[src/rtl/run_sequencer.sv]
// run_sequencer
//   Upstream controller for the 4-bit counting FSM. Accepts a job of N runs
//   over a valid/ready handshake, pulses go once per run, waits for done_sig
//   after each run and inserts a GAP-cycle idle gap between runs. Reports
//   progress (runs_done), job end (complete), and a sticky timeout error.
//
// Handshake: a job is accepted on a rising clk edge where start_valid=1 and
//   start_ready=1 (start_ready is high only in IDLE). start_runs is sampled on
//   that edge; start_valid may stay high afterwards without effect until the
//   sequencer is back in IDLE.
//
// Ports:
//   clk, rst        clock, synchronous active-high reset
//   start_valid     job request valid
//   start_ready     job can be accepted (IDLE)
//   start_runs      number of runs, sampled on accept
//   abort           cancel the current job (ignored in IDLE)
//   go              one-cycle run trigger to the counting FSM
//   done_sig        run finished, only counted in WAIT
//   busy            any state other than IDLE
//   runs_done       runs completed in current/last job
//   complete        one-cycle pulse on normal or timeout job end
//   timeout_err     sticky, cleared on next accepted start
//   job_cycles      busy-cycle count of the job (only with the macro below)
//   dbg_state       current FSM state encoding
//
// Optional feature: define RUN_SEQ_CYCLE_COUNT_EN to add job_cycles[15:0].
module run_sequencer #(
  parameter int COUNT_W = 8,
  parameter int TIMEOUT = 32,
  parameter int GAP     = 1
) (
  input  logic               clk,
  input  logic               rst,
  input  logic               start_valid,
  output logic               start_ready,
  input  logic [COUNT_W-1:0] start_runs,
  input  logic               abort,
  output logic               go,
  input  logic               done_sig,
  output logic               busy,
  output logic [COUNT_W-1:0] runs_done,
  output logic               complete,
  output logic               timeout_err,
`ifdef RUN_SEQ_CYCLE_COUNT_EN
  output logic [15:0]        job_cycles,
`endif
  output logic [2:0]         dbg_state
);

  localparam int TW = (TIMEOUT > 2) ? $clog2(TIMEOUT) : 1;
  localparam int GW = (GAP > 1) ? $clog2(GAP) : 1;
  localparam logic [COUNT_W-1:0] RUN_ONE = COUNT_W'(1);

  typedef enum logic [2:0] {
    S_IDLE   = 3'd0,
    S_ISSUE  = 3'd1,
    S_WAIT   = 3'd2,
    S_GAP    = 3'd3,
    S_FINISH = 3'd4
  } state_t;

  state_t             state;
  logic [COUNT_W-1:0] target;
  logic [TW-1:0]      timer;
  logic [GW-1:0]      gap_cnt;
  logic [COUNT_W-1:0] runs_next;

  assign runs_next = runs_done + RUN_ONE;

  // Outputs decode the state register only, so no input reaches an output
  // combinationally.
  assign start_ready = (state == S_IDLE);
  assign busy        = (state != S_IDLE);
  assign go          = (state == S_ISSUE);
  assign complete    = (state == S_FINISH);
  assign dbg_state   = state;

  always_ff @(posedge clk) begin
    if (rst) begin
      state       <= S_IDLE;
      target      <= '0;
      timer       <= '0;
      gap_cnt     <= '0;
      runs_done   <= '0;
      timeout_err <= 1'b0;
    end else begin
      case (state)
        S_IDLE: begin
          if (start_valid) begin
            target      <= start_runs;
            runs_done   <= '0;
            timeout_err <= 1'b0;
            state       <= (start_runs == '0) ? S_FINISH : S_ISSUE;
          end
        end
        S_ISSUE: begin
          if (abort) begin
            state <= S_IDLE;
          end else begin
            timer <= '0;
            state <= S_WAIT;
          end
        end
        S_WAIT: begin
          // abort beats a coincident done_sig: the run is not counted.
          if (abort) begin
            state <= S_IDLE;
          end else if (done_sig) begin
            runs_done <= runs_next;
            if (runs_next == target) begin
              state <= S_FINISH;
            end else begin
              gap_cnt <= '0;
              state   <= S_GAP;
            end
          end else if (timer == TW'(TIMEOUT - 1)) begin
            timeout_err <= 1'b1;
            state       <= S_FINISH;
          end else begin
            timer <= timer + TW'(1);
          end
        end
        S_GAP: begin
          // Gives the counting FSM time to return to its idle state.
          if (abort) begin
            state <= S_IDLE;
          end else if (gap_cnt == GW'(GAP - 1)) begin
            state <= S_ISSUE;
          end else begin
            gap_cnt <= gap_cnt + GW'(1);
          end
        end
        S_FINISH: state <= S_IDLE;
        default:  state <= S_IDLE;
      endcase
    end
  end

`ifdef RUN_SEQ_CYCLE_COUNT_EN
  // Counts every busy cycle of the job, saturating; holds once back in IDLE.
  always_ff @(posedge clk) begin
    if (rst) begin
      job_cycles <= '0;
    end else if (state == S_IDLE) begin
      if (start_valid) job_cycles <= '0;
    end else if (job_cycles != 16'hFFFF) begin
      job_cycles <= job_cycles + 16'd1;
    end
  end
`endif

endmodule

[config.mk]
export PLATFORM = asap7
export DESIGN_NAME = run_sequencer
export DESIGN_NICKNAME = d
export VERILOG_FILES = /design/src/rtl/run_sequencer.sv
export SDC_FILE = /design/constraint.sdc
export NUM_CORES = 1
export LEC_CHECK = 0
export ABC_CLOCK_PERIOD_IN_PS = 273
export BUFFER_PORTS_ARGS = -buffer_cell BUFx3_ASAP7_75t_R
export CELL_PAD_IN_SITES_DETAIL_PLACEMENT = 0
export CELL_PAD_IN_SITES_GLOBAL_PLACEMENT = 2
export CORE_ASPECT_RATIO = 1.2
export CORE_MARGIN = 1.2
export CORE_UTILIZATION = 32
export CORNER = TC
export DETAILED_ROUTE_END_ITERATION = 8
export GPL_ROUTABILITY_DRIVEN = 0
export MAX_ROUTING_LAYER = M5
export PLACE_DENSITY_LB_ADDON = 0.1
export SYNTH_ARGS = -nofsm -noshare
export SYNTH_HDL_FRONTEND = slang
export SYNTH_SLANG_ARGS = --single-unit
[constraint.sdc]
# times in ps, capacitances in fF
create_clock -name clk -period 273 [get_ports clk]
set_input_delay 54.6 -clock clk [delete_from_list [all_inputs] [get_ports clk]]
set_output_delay 54.6 -clock clk [all_outputs]
set_load 10 [all_outputs]
==> flow_summary_export.csv, run 1 <==
group,metric,value,unit
timing,period_share,1.05,
worst_setup_path,cp_data_arrival_time,324,ps
worst_setup_path,cp-end-kind,"flip-flop",
outcome,status,"finished, violations left",
clock_network,cts_sinks,25,
detailed_routing,routedWlPerCell,1.69,um
worst_setup_path,max_stage_delay,61,ps
worst_setup_path,worstSetupPathType,"flip-flop to flip-flop",
floorplan,start_util,0.331,
timing,setup_ws,-12.4,ps
worst_setup_path,path_buf_inv,1,
cells_and_area,final_nets,254,
floorplan,core,67.4,um^2
grt,globalRouteTotalUtil,0.0732,
clock_network,cts_buffers,3,
pwr,intPower,0.220,mW
worst_setup_path,cp_top_family,"simple AND/OR/NAND/NOR gates",
grt,grt_first_pass_wirelength,835,um
pwr,finalPower,0.361,mW
yosys,synth.largest_area_cell,"DFFHQNx1",
worst_setup_path,cp_cell_sequence,"BUFx3 > XNOR2x2 > AND5x1 > OR3x1 > AND5x1 > AO21x1 > AND4x2",
timing,setup_violations,2,
timing,fin_worst_skew,4.85,ps
timing,fin_hold_ws,27.6,ps
clock_network,cts_root_buffer,"BUFx2",
timing,timing_hold_violations_final,0,
yosys,synth_top_area_frac,0.327,
clock_network,insertion_delay,51,ps
placed_design,port_buffers,28,
detailed_routing,drt_iter0_markers,24,
timing,period_needed,285,ps
cells_and_area,final_cell_area,29.7,um^2
timing,tightest_slew,83.2,ps
detailed_routing,drc,0,
yosys,syn_nets,197,
job,cap_violations,0,
pwr,swShare,0.389,
floorplan,rows,33,
detailed_routing,drtPass1Iterations,3,
yosys,ys_seq_area_frac,0.327,
timing,timing.fmax,3.50,GHz
cells_and_area,antenna_cells,0,
timing,setup_tns,-21.6,ps
worst_setup_path,crit_required,312,ps
cells_and_area,fillCellCount,404,
worst_setup_path,crit_path_frequent_cell,"AND5x1",
cells_and_area,layout_common_cells,"55 x BUFx3, 24 x DFFHQNx1, 18 x INVx1",
timing,drv_slew,0,
outcome,failed_checks,"setup timing",
timing,rsz0062_at_grt,"true",
detailed_routing,vias,1788,
yosys,yosysWarnings,1,
clock_network,hold_buffers,0,
pwr,peakVddDrop,2.13,mV
clock_network,cts_tree,"built",
clock_network,clockBufferDepth,2,
cells_and_area,syn2layout_area_growth,33.3,%
yosys,synth_cell_types,30,
pwr,comb_power_share,0.496,
floorplan,ios,29,
floorplan,die_w,10.0,um
placed_design,place_hpwl,423,um
pwr,p_leak,30.4,nW
timing,relSlewSlack,0.740,
detailed_routing,wl,518,um
clock_network,htree_levels,1,
pwr,clockPowerShare,0.135,
pwr,power.density,12100,nW/um^2
yosys,syn-cell-area,22.3,um^2
clock_network,path_clk_slew,44,ps
detailed_routing,ant_nets,0,
yosys,synthTopCellsByArea,"DFFHQNx1 33%, OR3x1 5.9%, OA211x2 5.2%, XNOR2x2 5.0%, AND3x1 4.7%",
worst_setup_path,worstSetupStartpointType,"flip-flop",
detailed_routing,via_per_inst,5.84,
pwr,pwr-share-seq,0.369,
worst_setup_path,critPathSlowestCell,"DFFHQNx1",
cells_and_area,layout-drive-gt1-share,0.496,
floorplan,dieHeight,11.5,um
placed_design,postPlaceCellArea,28.6,um^2
floorplan,die-area,116,um^2
worst_setup_path,cp_max_fo,7,
cells_and_area,layout_commonest_cell,"BUFx3",
grt,gr-total-overflow,0,
yosys,syn_inst,184,
min_path,hp-class,"input pin to flip-flop",
pwr,power.switching,0.140,mW
grt,grt_pass1_vias,1821,
yosys,syn_area_per_cell,0.121,um^2
yosys,synth-seq-cells,25,
grt,grt_max_degree,14,
## worst reg2reg max path, stage delays in order (launching register included)
cell and delay, ps:
DFFHQNx1 61, BUFx3 28, XNOR2x2 32, AND5x1 41
OR3x1 17, AND5x1 41, AO21x1 20, AND4x2 33
## per-layer routing
| layer | part of all wire | vias to the layer above | track usage | wire [um] |
|---|---|---|---|---|
| M6 | 0 | 0 | - | 0 |
| M5 | 0.042 | 0 | 0.0191 | 22 |
| M1 | - | 745 | - | - |
| M4 | 0.056 | 20 | 0.0148 | 29 |
| M2 | 0.38 | 943 | 0.112 | 198 |
| M3 | 0.52 | 80 | 0.124 | 267 |
| M7 | 0 | - | - | 0 |
## registers in the layout, summed over array words and instances (netlist names)
name	count
target	8
dbg_state	3
timer	5
timeout_err	1
runs_done	8
## cells in the mapped netlist
| library cell | count |
|---|---|
| OAI21x1 | 3 |
| OA211x2 | 10 |
| BUFx2 | 6 |
| AO21x1 | 9 |
| OA21x2 | 10 |
| OR5x2 | 1 |
| XOR2x2 | 2 |
| AND4x1 | 1 |
| BUFx3 | 1 |
| AND2x2 | 5 |
| NOR3x1 | 1 |
| BUFx6f | 1 |
| AO32x1 | 1 |
| AOI211x1 | 2 |
| NOR2x2 | 1 |
| OR4x1 | 7 |
| NAND2x1 | 12 |
| OR3x1 | 15 |
| OR2x2 | 6 |
| INVx2 | 1 |
| INVx1 | 21 |
| XNOR2x1 | 1 |
| AND4x2 | 2 |
| AND5x1 | 2 |
| AOI21x1 | 6 |
| DFFHQNx1 | 25 |
| AND3x1 | 12 |
| NOR2x1 | 12 |
| OR4x2 | 1 |
| XNOR2x2 | 7 |
## final cells by class
type                            instances  area, um^2  area share
Tap cell                               66        1.92      0.0647
Inverter                               22        1.06      0.0358
Timing Repair Buffer                   60        5.51       0.185
Clock buffer                            4       0.292     0.00981
Multi-Input combinational cell        129        13.6       0.459
Sequential cell                        25        7.30       0.246
## power by group through the flow
| stage | clock (mW) | sequential [mW] | combinational (mW) |
|---|---|---|---|
| 2_1_floorplan | 0 | 0.139 | 0.130 |
| 3_3_place_gp | 0 | 0.139 | 0.168 |
| 3_5_place_dp | 0 | 0.139 | 0.169 |
| 4_1_cts | 0.0495 | 0.133 | 0.172 |
| 5_1_grt | 0.0532 | 0.134 | 0.187 |
| 6_report | 0.0489 | 0.133 | 0.179 |
## cells by family (layout without fill, tap and decap cells)
| group | count (synthesis) | in the layout | share of synthesized area |
|---|---|---|---|
| xor+xnor | 10 | 10 | 0.0725 |
| compound gates | 41 | 41 | 0.201 |
| buf+inv | 30 | 86 | 0.0739 |
| simple gates | 78 | 78 | 0.325 |
| flops | 25 | 25 | 0.327 |
## worst paths after layout
path | endpoint | cells after the start | startpoint | slack [ps]
worst max-delay path | dbg_state[2] | 7 | runs_done[2] | -12
worst max register to register | dbg_state[2] | 7 | runs_done[2] | -12
worst min-delay path | target[7] | 2 | start_runs[7] | 28
worst min register to register | timeout_err | 1 | timeout_err | 60
## stage by stage
step                      cells  setup slack [ps]   util
after floorplan             184             -35.1      -
after global placement      296             -7.35  0.424
after detailed placement    296             -8.37  0.424
after CTS                   302             -12.8  0.431
after global routing        306             -20.5  0.441
final                       306             -12.4  0.441
## timing repair
item,4_1_cts,5_1_grt
setup buffers,2,4
resized for setup,1,11
pin swaps,1,3
setup endpoints to repair,6,9
Note: power is estimated with default switching activity, not from simulation.
==> run 2, diff against run 1 <==
Settings changed: ABC_CLOCK_PERIOD_IN_PS 273 to 310, CORE_UTILIZATION 32 to 36, CTS_CLUSTER_SIZE set to 28, HOLD_SLACK_MARGIN set to 12.0.
Clock period 273 ps to 310 ps, I/O delays scaled along.
==> flow_summary_export.csv, run 2 (same netlist as run 1, synthesis figures left out) <==
group,metric,value,unit
worst_setup_path,r2r-end,"dbg_state[2]",
floorplan,die-area,106,um^2
pwr,swShare,0.393,
worst_setup_path,worstSetupStartpointType,"flip-flop",
pwr,p_leak,25.9,nW
clock_network,cts_tree,"built",
min_path,hold_start,"rst",
timing,period_needed,297,ps
grt,grt_max_degree,14,
clock_network,insertion_delay,51,ps
worst_setup_path,worstSetupPathType,"flip-flop to flip-flop",
floorplan,ios,29,
timing,drv_slew,0,
min_path,hp-class,"input pin to flip-flop",
cells_and_area,top_regs,"runs_done (8), target (8), timer (5)",
grt,grt_first_pass_wirelength,796,um
worst_setup_path,r2r_start,"runs_done[3]",
placed_design,place_hpwl,392,um
worst_setup_path,path_buf_inv,0,
placed_design,port_buffers,28,
clock_network,cts_buffers,3,
worst_setup_path,cp_data_arrival_time,335,ps
cells_and_area,layout_common_cells,"42 x BUFx3, 25 x DFFHQNx1, 21 x INVx1",
outcome,status,"finished, final reports clean",
detailed_routing,drtPass1Iterations,4,
timing,timing.fmax,3.36,GHz
pwr,pwr-share-seq,0.395,
clock_network,cts_root_buffer,"BUFx2",
worst_setup_path,r2r_cells,6,
placed_design,preCtsSetupSlack,10.9,ps
pwr,power.switching,0.119,mW
detailed_routing,wl,491,um
worst_setup_path,critPathSlowestCell,"OR5x2",
cells_and_area,syn2layout_area_growth,24.0,%
cells_and_area,antenna_cells,0,
grt,globalRouteTotalUtil,0.0763,
min_path,holdPathEnd,"runs_done[7]",
worst_setup_path,cp-end-kind,"flip-flop",
detailed_routing,vias,1729,
detailed_routing,via_per_inst,6.09,
grt,grt_pass1_vias,1696,
detailed_routing,wl_m3,245,um
timing,timing_hold_violations_final,0,
clock_network,path_clk_slew,44,ps
worst_setup_path,cp_max_fo,7,
pwr,peakVddDrop,1.99,mV
floorplan,die_w,9.59,um
pwr,intPower,0.184,mW
timing,period_share,0.959,
worst_setup_path,crit_required,348,ps
floorplan,rows,31,
worst_setup_path,cp_top_family,"simple AND/OR/NAND/NOR gates",
timing,tightest_slew,89.3,ps
worst_setup_path,cp_cell_sequence,"OR5x2 > OR3x1 > XNOR2x1 > AND5x2 > AO21x1 > AND4x2",
pwr,clockPowerShare,0.141,
clock_network,cts_sinks,25,
timing,fin_worst_skew,5.20,ps
timing,relSlewSlack,0.721,
worst_setup_path,reg2reg_slack,13,ps
cells_and_area,final_core_util,0.464,
pwr,comb_power_share,0.463,
pwr,power.density,11000,nW/um^2
timing,rsz0062_at_grt,"false",
grt,gr-total-overflow,0,
detailed_routing,routedWlPerCell,1.73,um
job,cap_violations,0,
cells_and_area,layout-drive-gt1-share,0.423,
cells_and_area,fillCellCount,327,
min_path,hold_depth,2,
clock_network,hold_buffers,0,
worst_setup_path,max_stage_delay,73,ps
detailed_routing,drc,0,
floorplan,start_util,0.374,
floorplan,core,59.7,um^2
detailed_routing,wl_m2,199,um
detailed_routing,drt_iter0_markers,17,
detailed_routing,ant_nets,0,
clock_network,clockBufferDepth,2,
timing,setup_ws,12.7,ps
cells_and_area,final_nets,236,
detailed_routing,dr_wl_m4,27,um
timing,setup_violations,0,
clock_network,htree_levels,1,
floorplan,dieHeight,11.0,um
timing,setup_tns,0,ps
cells_and_area,layout_commonest_cell,"BUFx3",
run 2: cell types whose count changed in the layout (fill, tap and decap cells not counted), moves of 2 or more:
cell,delta
BUFx6f,-4
NAND2x1,+2
INVx1,+3
NAND2x2,-2
BUFx3,-13
INVx2,-2
run 2: what timing repair did:
| item | CTS | global route |
|---|---|---|
| gates resized for setup | 0 | 1 |
| setup buffers | 0 | 1 |
| hold endpoints to repair | 0 | 0 |
| setup endpoints to repair | 0 | 1 |
run 2: stage by stage:
step / area (um^2) / power [mW] / cells / hold slack (ps)
global placement: 27.1 / 0.265 / 279 / 58.4
floorplan: 22.4 / 0.232 / 184 / 56.3
CTS: 27.4 / 0.305 / 283 / 31.5
global route: 27.7 / 0.314 / 284 / 31.7
finish: 27.7 / 0.303 / 284 / 33.9
detailed placement: 27.1 / 0.265 / 279 / 58.6
run 2: area by class of cell:
cell class / count / area (um^2) / share of cell area
Clock buffer: 4 / 0.292 / 0.0105
Timing Repair Buffer: 42 / 3.67 / 0.133
Tap cell: 62 / 1.81 / 0.0654
Sequential cell: 25 / 7.29 / 0.264
Inverter: 22 / 0.991 / 0.0358
Multi-Input combinational cell: 129 / 13.6 / 0.492
run 2: worst max path at each step:
| stage | from | to | cells after the start |
|---|---|---|---|
| global route | dbg_state[2] | start_ready | 4 |
| detailed placement | runs_done[4] | dbg_state[2] | 6 |
| floorplan | runs_done[2] | dbg_state[2] | 7 |
| finish | runs_done[3] | dbg_state[2] | 6 |
| global placement | runs_done[2] | dbg_state[2] | 6 |
| CTS | runs_done[4] | dbg_state[2] | 6 |
run 2: power groups by stage:
stage / clock network, mW / logic [mW] / registers (mW)
after global routing: 0.0467 / 0.147 / 0.121
after CTS: 0.0443 / 0.141 / 0.120
final: 0.0429 / 0.141 / 0.120
after detailed placement: 0 / 0.140 / 0.125
after floorplan: 0 / 0.110 / 0.122
after global placement: 0 / 0.140 / 0.125
run 2: routing by layer:
| layer | track usage | vias to the layer above | part of all wire |
|---|---|---|---|
| M1 | - | 710 | - |
| M2 | 0.130 | 937 | 0.41 |
| M3 | 0.120 | 62 | 0.50 |
| M4 | 0.0149 | 20 | 0.055 |
| M5 | 0.0177 | 0 | 0.039 |
| M6 | - | 0 | 0 |
| M7 | - | - | 0 |
==> run 3, diff against run 2 <==
Settings changed: CELL_PAD_IN_SITES_DETAIL_PLACEMENT 0 to unset, CELL_PAD_IN_SITES_GLOBAL_PLACEMENT 2 to unset, CORE_UTILIZATION 36 to 40, PLACE_DENSITY_LB_ADDON 0.1 to unset.
==> flow_summary_export.csv, run 3 (same netlist as run 1, synthesis figures left out) <==
group,metric,value,unit
timing,timing_hold_violations_final,0,
detailed_routing,drt_iter0_markers,11,
cells_and_area,top_regs,"runs_done (8), target (8), timer (5)",
clock_network,cts_resized,0,
floorplan,dieHeight,10.6,um
grt,globalRouteTotalUtil,0.0794,
pwr,p_leak,25.0,nW
min_path,hp-class,"input pin to flip-flop",
timing,relSlewSlack,0.730,
worst_setup_path,crit_required,347,ps
clock_network,cts_sinks,25,
timing,period_needed,300,ps
detailed_routing,vias,1711,
timing,period_share,0.968,
timing,fin_worst_skew,5.31,ps
cells_and_area,final_nets,232,
floorplan,start_util,0.422,
grt,grt_first_pass_wirelength,775,um
cells_and_area,final_core_util,0.511,
placed_design,preCtsSetupSlack,13.6,ps
detailed_routing,routedWlPerCell,1.71,um
outcome,status,"finished, final reports clean",
detailed_routing,drtPass1Iterations,2,
pwr,peakVddDrop,2.12,mV
detailed_routing,ant_nets,0,
worst_setup_path,worstSetupStartpointType,"flip-flop",
job,cap_violations,0,
detailed_routing,drc,0,
timing,timing.fmax,3.33,GHz
worst_setup_path,cp_max_fo,7,
floorplan,ios,29,
placed_design,place_hpwl,380,um
worst_setup_path,worstSetupPathType,"flip-flop to flip-flop",
floorplan,die-area,97.5,um^2
clock_network,cts_root_buffer,"BUFx2",
floorplan,core,52.9,um^2
clock_network,htree_levels,1,
detailed_routing,via_per_inst,6.20,
clock_network,clockBufferDepth,2,
floorplan,rows,29,
clock_network,insertion_delay,50,ps
worst_setup_path,cp_data_arrival_time,337,ps
clock_network,cts_setup_buffers,0,
detailed_routing,wl,473,um
timing,setup_violations,0,
grt,gr-total-overflow,0,
cells_and_area,layout_common_cells,"38 x BUFx3, 25 x DFFHQNx1, 21 x INVx1",
cells_and_area,syn2layout_area_growth,21.1,%
pwr,power.density,11100,nW/um^2
floorplan,die_w,9.22,um
cells_and_area,layout_commonest_cell,"BUFx3",
clock_network,hold_buffers,0,
clock_network,cts_buffers,3,
grt,grt_pass1_vias,1695,
clock_network,cts_tree,"built",
placed_design,port_buffers,28,
timing,tightest_slew,86.3,ps
clock_network,path_clk_slew,42,ps
timing,rsz0062_at_grt,"false",
cells_and_area,antenna_cells,0,
timing,setup_ws,9.84,ps
timing,drv_slew,0,
timing,setup_tns,0,ps
grt,grt_max_degree,14,
worst_setup_path,cp-end-kind,"flip-flop",
cells_and_area,layout-drive-gt1-share,0.408,
==> run 3: metrics by stage <==
stage,hold slack [ps],cells,cell area (um^2),total power [mW]
4_1_cts,31.8,276,27.0,0.302
3_5_place_dp,58.8,272,26.7,0.263
3_3_place_gp,58.0,272,26.7,0.262
2_1_floorplan,56.3,184,22.4,0.232
5_1_grt,31.4,276,27.0,0.310
6_report,33.9,276,27.0,0.300
==> run 3: path summary, 6_finish.rpt <==
path	slack, ps	endpoint	cells past startpoint	start
worst min register to register	58	timeout_err	1	timeout_err
worst min-delay path	34	runs_done[5]	2	rst
worst max register to register	10	dbg_state[2]	6	runs_done[2]
worst max-delay path	10	dbg_state[2]	6	runs_done[2]
==> run 3: where the power goes <==
group	switching [mW]	total [mW]	internal, mW
Sequential	0.0101	0.120	0.110
Clock	0.0280	0.0412	0.0132
Combinational	0.0794	0.139	0.0593
==> run 3: area by class of cell <==
type | count | area [um^2]
tap | 58 | 1.69
inverter | 22 | 0.991
sequential | 25 | 7.29
timing repair buffer | 38 | 3.32
multi-input combinational | 129 | 13.4
fill | 304 | 25.8
clock buffer | 4 | 0.292
==> run 3: critical path, stage by stage (launching register included) <==
cell and delay [ps]:
DFFHQNx1 60, OR5x2 73, OR3x1 42, XNOR2x1 15, AND5x1 42, AO21x1 21, AND4x2 34
==> run 3: layer usage <==
layer  routed length [um]  global-route usage
M7                      0                   -
M6                      0                   -
M5                     18              0.0174
M4                     32              0.0161
M3                    236               0.132
M2                    185               0.128
